--- config.mk ---
export PLATFORM = asap7
export DESIGN_NAME = datamem_param_flat
export DESIGN_NICKNAME = d
export VERILOG_FILES = /design/src/rtl/datamem_pkg.sv /design/src/rtl/datamem_if.sv /design/src/rtl/datamem_array.sv /design/src/rtl/datamem_param.sv /design/src/flat_wrapper.sv
export SDC_FILE = /design/constraint.sdc
export NUM_CORES = 2
export LEC_CHECK = 0
export ABC_CLOCK_PERIOD_IN_PS = 680
export BUFFER_PORTS_ARGS = -buffer_cell BUFx2_ASAP7_75t_R
export CAP_MARGIN = 15
export CELL_PAD_IN_SITES_DETAIL_PLACEMENT = 0
export CELL_PAD_IN_SITES_GLOBAL_PLACEMENT = 2
export CORE_MARGIN = 1
export CORE_UTILIZATION = 45
export CORNER = TC
export CTS_CLUSTER_DIAMETER = 50
export CTS_CLUSTER_SIZE = 20
export DETAILED_ROUTE_END_ITERATION = 10
export PLACE_DENSITY_LB_ADDON = 0.1
export SYNTH_ARGS = -nofsm -noshare
export SYNTH_HDL_FRONTEND = slang
export SYNTH_SLANG_ARGS = --single-unit
--- constraint.sdc ---
# times in ps, capacitances in fF
create_clock -name clk -period 680 [get_ports clk]
set_clock_uncertainty 5 [all_clocks]
set_input_delay 170 -clock clk [delete_from_list [all_inputs] [get_ports clk]]
set_output_delay 170 -clock clk [all_outputs]
set_load 2 [all_outputs]
--- src/rtl/datamem_pkg.sv ---
// datamem_pkg: shared types and constants for datamem_param.
// Contents: state_t FSM encoding, read-latency limits, and the stored word width.
// Macro DATAMEM_PARITY_EN widens each stored word by one even-parity bit.
package datamem_pkg;
    typedef enum logic {S_CLEAR, S_RUN} state_t;
    localparam int RD_LAT_MIN = 1;
    localparam int RD_LAT_MAX = 2;
    function automatic int word_w(input int data_w);
`ifdef DATAMEM_PARITY_EN
        return data_w + 1;
`else
        return data_w;
`endif
    endfunction
endpackage

--- src/rtl/datamem_if.sv ---
// datamem_if: request/response bus between the load/store unit and datamem_param.
// Request: req_valid, req_ready, req_write, req_addr, req_wdata.
// Response: rsp_valid, rsp_rdata, plus rsp_parity_err when DATAMEM_PARITY_EN is defined.
// Modports: master (core side) and slave (memory side).
interface datamem_if #(
    parameter int DATA_W = 8,
    parameter int ADDR_W = 8
);
    logic              req_valid;
    logic              req_ready;
    logic              req_write;
    logic [ADDR_W-1:0] req_addr;
    logic [DATA_W-1:0] req_wdata;
    logic              rsp_valid;
    logic [DATA_W-1:0] rsp_rdata;
`ifdef DATAMEM_PARITY_EN
    logic              rsp_parity_err;
    modport master (output req_valid, req_write, req_addr, req_wdata,
                    input req_ready, rsp_valid, rsp_rdata, rsp_parity_err);
    modport slave (input req_valid, req_write, req_addr, req_wdata,
                   output req_ready, rsp_valid, rsp_rdata, rsp_parity_err);
`else
    modport master (output req_valid, req_write, req_addr, req_wdata,
                    input req_ready, rsp_valid, rsp_rdata);
    modport slave (input req_valid, req_write, req_addr, req_wdata,
                   output req_ready, rsp_valid, rsp_rdata);
`endif
endinterface

--- src/rtl/datamem_array.sv ---
// datamem_array: raw single-port storage, synchronous write and registered read, no reset.
// Ports: clk; we/re write/read enables; addr word index; wdata store word; rdata last read word
// (holds while re is low).
module datamem_array #(
    parameter int W     = 8,
    parameter int DEPTH = 256,
    parameter int AW    = 8
) (
    input  logic          clk,
    input  logic          we,
    input  logic          re,
    input  logic [AW-1:0] addr,
    input  logic [W-1:0]  wdata,
    output logic [W-1:0]  rdata
);
    logic [W-1:0] mem [DEPTH];

    always_ff @(posedge clk) begin
        if (we) mem[addr] <= wdata;
        if (re) rdata <= mem[addr];
    end
endmodule

--- src/rtl/datamem_param.sv ---
// datamem_param: parametrised data memory behind a valid/ready request port.
// Ports: clk; rst_n async active-low reset; bus (datamem_if.slave) request/response;
// init_done high once the post-reset clear has finished.
// Optional: DATAMEM_PARITY_EN stores an even-parity bit per word and drives bus.rsp_parity_err.
module datamem_param
    import datamem_pkg::*;
#(
    parameter int DATA_W     = 8,
    parameter int ADDR_W     = 8,
    parameter int DEPTH      = 256,
    parameter int RD_LAT     = 1,
    parameter int INIT_CLEAR = 1
) (
    input  logic     clk,
    input  logic     rst_n,
    datamem_if.slave bus,
    output logic     init_done
);
    localparam int AW = DEPTH > 1 ? $clog2(DEPTH) : 1;
    localparam int WW = word_w(DATA_W);

    state_t            state, state_nx;
    logic [AW-1:0]     clr_cnt;
    logic              run, accept, in_range;
    logic              arr_we, arr_re;
    logic [AW-1:0]     arr_addr;
    logic [WW-1:0]     arr_wdata, arr_rdata, req_word;
    logic              v1, oor1, rsp_v;
    logic [WW-1:0]     d1, d_out;
    logic [DATA_W-1:0] d_last;

    // Gating with rst_n keeps ready/done low during reset even when reset lands in S_RUN.
    assign run       = rst_n && state == S_RUN;
    assign init_done = run;
    assign accept    = bus.req_valid && run;
    assign in_range  = 32'(bus.req_addr) < DEPTH;

`ifdef DATAMEM_PARITY_EN
    assign req_word = {^bus.req_wdata, bus.req_wdata};
    // Bit DATA_W of d1 carries the parity error: total parity of the stored word is odd.
    assign d1 = oor1 ? '0 : {^arr_rdata, arr_rdata[DATA_W-1:0]};
    assign bus.rsp_parity_err = rsp_v && d_out[DATA_W];
`else
    assign req_word = bus.req_wdata;
    assign d1 = oor1 ? '0 : arr_rdata;
`endif

    always_ff @(posedge clk or negedge rst_n) begin
        if (!rst_n) begin
            state   <= state_t'(INIT_CLEAR != 0 ? S_CLEAR : S_RUN);
            clr_cnt <= '0;
            v1      <= 1'b0;
            oor1    <= 1'b0;
            d_last  <= '0;
        end else begin
            state   <= state_nx;
            clr_cnt <= state == S_CLEAR ? clr_cnt + AW'(1) : '0;
            v1      <= accept && !bus.req_write;
            oor1    <= !in_range;
            if (rsp_v) d_last <= d_out[DATA_W-1:0];
        end
    end

    always_comb begin
        state_nx  = state;
        arr_we    = 1'b0;
        arr_re    = 1'b0;
        arr_addr  = bus.req_addr[AW-1:0];
        arr_wdata = req_word;
        if (state == S_CLEAR) begin
            arr_we    = 1'b1;
            arr_addr  = clr_cnt;
            arr_wdata = '0;
            if (clr_cnt == AW'(DEPTH - 1)) state_nx = S_RUN;
        end else if (accept && in_range) begin
            arr_we = bus.req_write;
            arr_re = !bus.req_write;
        end
    end

    datamem_array #(.W(WW), .DEPTH(DEPTH), .AW(AW)) u_arr (
        .clk  (clk),
        .we   (arr_we),
        .re   (arr_re),
        .addr (arr_addr),
        .wdata(arr_wdata),
        .rdata(arr_rdata)
    );

    if (RD_LAT == RD_LAT_MAX) begin : g_lat2
        logic          v2;
        logic [WW-1:0] d2;
        always_ff @(posedge clk or negedge rst_n) begin
            if (!rst_n) begin
                v2 <= 1'b0;
                d2 <= '0;
            end else begin
                v2 <= v1;
                if (v1) d2 <= d1;
            end
        end
        assign rsp_v = v2;
        assign d_out = d2;
    end else begin : g_lat1
        assign rsp_v = v1;
        assign d_out = d1;
    end

    assign bus.req_ready = run;
    assign bus.rsp_valid = rsp_v;
    // Outside response cycles the last delivered word is replayed.
    assign bus.rsp_rdata = rsp_v ? d_out[DATA_W-1:0] : d_last;
endmodule

--- src/flat_wrapper.sv ---
// flat-port wrapper written by rule: the top's interface ports become plain ports
module datamem_param_flat import datamem_pkg::*;
#(
    parameter int DATA_W     = 8,
    parameter int ADDR_W     = 8,
    parameter int DEPTH      = 256,
    parameter int RD_LAT     = 1,
    parameter int INIT_CLEAR = 1
)
  (clk, rst_n, init_done, bus_req_valid, bus_req_write, bus_req_addr, bus_req_wdata, bus_req_ready, bus_rsp_valid, bus_rsp_rdata);
  datamem_if #(.DATA_W(DATA_W), .ADDR_W(ADDR_W)) bus_i ();
  input  logic clk;
  input  logic rst_n;
  output logic init_done;
  input wire logic [$bits(bus_i.req_valid)-1:0] bus_req_valid;
  input wire logic [$bits(bus_i.req_write)-1:0] bus_req_write;
  input wire logic [$bits(bus_i.req_addr)-1:0] bus_req_addr;
  input wire logic [$bits(bus_i.req_wdata)-1:0] bus_req_wdata;
  output wire logic [$bits(bus_i.req_ready)-1:0] bus_req_ready;
  output wire logic [$bits(bus_i.rsp_valid)-1:0] bus_rsp_valid;
  output wire logic [$bits(bus_i.rsp_rdata)-1:0] bus_rsp_rdata;
  assign bus_i.req_valid = bus_req_valid;
  assign bus_i.req_write = bus_req_write;
  assign bus_i.req_addr = bus_req_addr;
  assign bus_i.req_wdata = bus_req_wdata;
  assign bus_req_ready = bus_i.req_ready;
  assign bus_rsp_valid = bus_i.rsp_valid;
  assign bus_rsp_rdata = bus_i.rsp_rdata;
  datamem_param #(.DATA_W(DATA_W), .ADDR_W(ADDR_W), .DEPTH(DEPTH), .RD_LAT(RD_LAT), .INIT_CLEAR(INIT_CLEAR)) u_core (.clk(clk), .rst_n(rst_n), .bus(bus_i), .init_done(init_done));
endmodule
==> out/results.ini <==
[yosys]
synth_ff_type=DFFHQNx1
post-synth-top-area-cell=DFFHQNx1
ys_types=41
synth_top_cell_area_share_pct=42.1
ys_seq_area_share_pct=42.6
yosys-top-cells-area=DFFHQNx1 (42%), AO21x1 (16%), NOR2x1 (10%)
async_reset_ff_share_pct=0.868
synthXorXnorAreaFrac_pct=0.0225
synthTopCellsByCount=AO21x1 (2564), DFFHQNx1 (2056), NOR2x1 (1698), AND3x1 (1042), BUFx2 (921)
synth_comb_area_leader=compound AO/OA/AOI/OAI gates
synthAdderAreaFrac_pct=0
yosysWarnings=1
synthesis.area_mm2=0.00142
yosys.area_share.simple_pct=25.5
synth_compound_area_share_pct=25.7
synth_seq_cells=2074
syn_inst=11100
syn_area_per_cell_um2=0.128
synth.most_common_cell=AO21x1

[worst_hold_path]
whs_path_depth=1
hp-class=reg2reg

[place]
dpl.hpwl_mm=25.7
portBuffers=30
placed_area_mm2=0.00140
place.gp.congestion=0.578

[die]
fp.dieW_um=58.3
core_mm2=0.00316
start_util_pct=45.1
rows=208
ios=31
die_height_um=58.3
die_area_mm2=0.00340

[sta]
finalSetupViolCount=0
tightest_slew_ps=274
setup_tns_ps=0
final_max_slew_viol_count=0
slew_headroom_pct=14.2
grt_setup_unrepaired=no
hold_violations=0
holdWs_ps=53.8
clock.fmax_mhz=1510
period_minus_slack_ps=661
post-route-period-util_pct=97.2

[global_routing]
grt_pass1_wl_mm=57.8
grt_pass1_vias=85100
overflow=0
grt_max_degree=107
grt_usage_pct=14.0

[drt]
dr_total_vias=102000
dr.pass1.iters=4
first_iter_violations=2191
via_per_inst=9.13
post_drt_wl_per_cell_um=3.73
m4_length_mm=3.93
drc=0
wl_m2_mm=17.2
route.m3.wl_mm=19.6
routed.top_layer=M7
finalWirelength_mm=41.6
antenna_left=0

[outcome]
status=completed

[pwr]
ir_worst_vdd_v=0.00296
p_leak_nw=1590
power.density_mw_per_mm2=4530

[worst_setup_path]
crit_chain=INVx1, NAND2x1, NAND2x1, BUFx6f, BUFx6f, NAND3x1, OA22x2, AND5x1, AO21x1, AND4x1, AOI22x1
cp-end-kind=register
cp.depth=11
critPathTopFamily=simple AND/OR/NAND/NOR gates
slowest_delay_ps=111
rr_worst_depth=11
crit_required_ps=789
worstSetupPathType=reg2reg
worst-path-buf-inv=3
cp-start-kind=register
slowest_stage=DFFASRHQNx1
crit_arrival_ps=770
crit_fanout=37

[clocking]
insertion_delay_ps=132
clkSinkCount=2074
root_buffer=BUFx16f
clock_path_buffers=4
cts-htree-levels=3
cts_tree=done
cts_resized=0
ctsHoldBuffers=0
clk_pin_slew_ps=17
numCtsBuffers=117
cts_setup_buffers=0

[cells_and_area]
finalInstanceArea_mm2=0.00145
diodes=0
final_nets=10500
synthToLayoutAreaGrowth_pct=1.89
fillCellCount=15500
drive_gt1_share_pct=18.8
fin_util_pct=46.0

[run]
max_cap_viol_count=0

[flip-flops by register name, indices dropped and copies added (netlist names)]
signal / count
u_core.bus.rsp_valid: 1
u_core.clr_cnt: 8
u_core.d_last: 8
u_core.state: 1
u_core.u_arr.mem: 2048
u_core.u_arr.rdata: 8
[worst register-to-register path, delay by kind of cell, from the launching register on]
kind            cells  stage delay (ps)
simple gates        5              258
compound gates      3              107
buf+inv             3              163
flops               1              111
[report_power, final]
part	internal, W	switching, W	total [W]
registers	0.00359	0.000000165	0.00359
logic	0.00000282	0.00000504	0.00000892
clock network	0.00171	0.00126	0.00297
total	0.00531	0.00126	0.00657
[placed cells by master (no fill, tap or decap), drive strengths merged, types with 16 or more instances in the layout]
cell / instances
OA21: 593
AND3: 1042
AO33: 16
AOI21: 43
AOI211: 72
OR3: 361
BUF: 523
AND2: 179
AO21: 2564
OR4: 27
DFFASRHQN: 18
OA22: 58
INV: 59
TIEHI: 18
OR2: 214
DFFHQN: 2056
AND4: 18
OA211: 373
OAI21: 25
NOR2: 1698
NAND2: 505
[through the flow]
stage	total power, W	setup WS, ps	cells
after global placement	0.00372	13.9	11000
final	0.00657	19.4	11200
after detailed placement	0.00372	10.2	11000
after CTS	0.00659	27.1	11200
after floorplan	0.00372	175	11100
after global routing	0.00668	2.73	11200
[worst paths after layout]
| check | start | slack [ps] | to |
|---|---|---|---|
| max in group asynchronous | rst_n | 563 | u_core.clr_cnt[1] |
| min reg2reg | u_core.clr_cnt[7] | 54 | u_core.state |
| max reg2reg | u_core.state | 19 | u_core.u_arr.rdata[4] |
| max | u_core.state | 19 | u_core.u_arr.rdata[4] |
| min in group asynchronous | rst_n | 73 | u_core.d_last[6] |
| min | u_core.clr_cnt[7] | 54 | u_core.state |
[kinds of logic (layout without fill, tap and decap cells)]
logic type	count (synthesis)	count (layout)
DFF	2074	2074
AOI/OAI and AO/OA	3786	3786
xor gates and xnor gates	2	2
buffers and inverters	1200	582
other	1	18
and+or+nand+nor	4069	4069
[layout make-up]
class | count | area (um^2) | share of cell area, %
multi-input cells | 7857 | 729 | 50.2
flip-flops and latches | 2074 | 606 | 41.8
clock buffers | 123 | 51.3 | 3.53
repair buffers | 400 | 43.3 | 2.98
well taps | 626 | 18.3 | 1.26
inverters | 57 | 2.49 | 0.172
tie cells | 18 | 0.787 | 0.0542
clock inverters | 2 | 0.248 | 0.0171
[routing by layer]
metal,vias up,track usage (%)
M4,400,3.48
M7,-,0.0613
M2,58500,34.8
M1,36900,-
M6,8,0
M5,12,1.83
M3,5961,28.1
(Power assumes the default switching activity.)
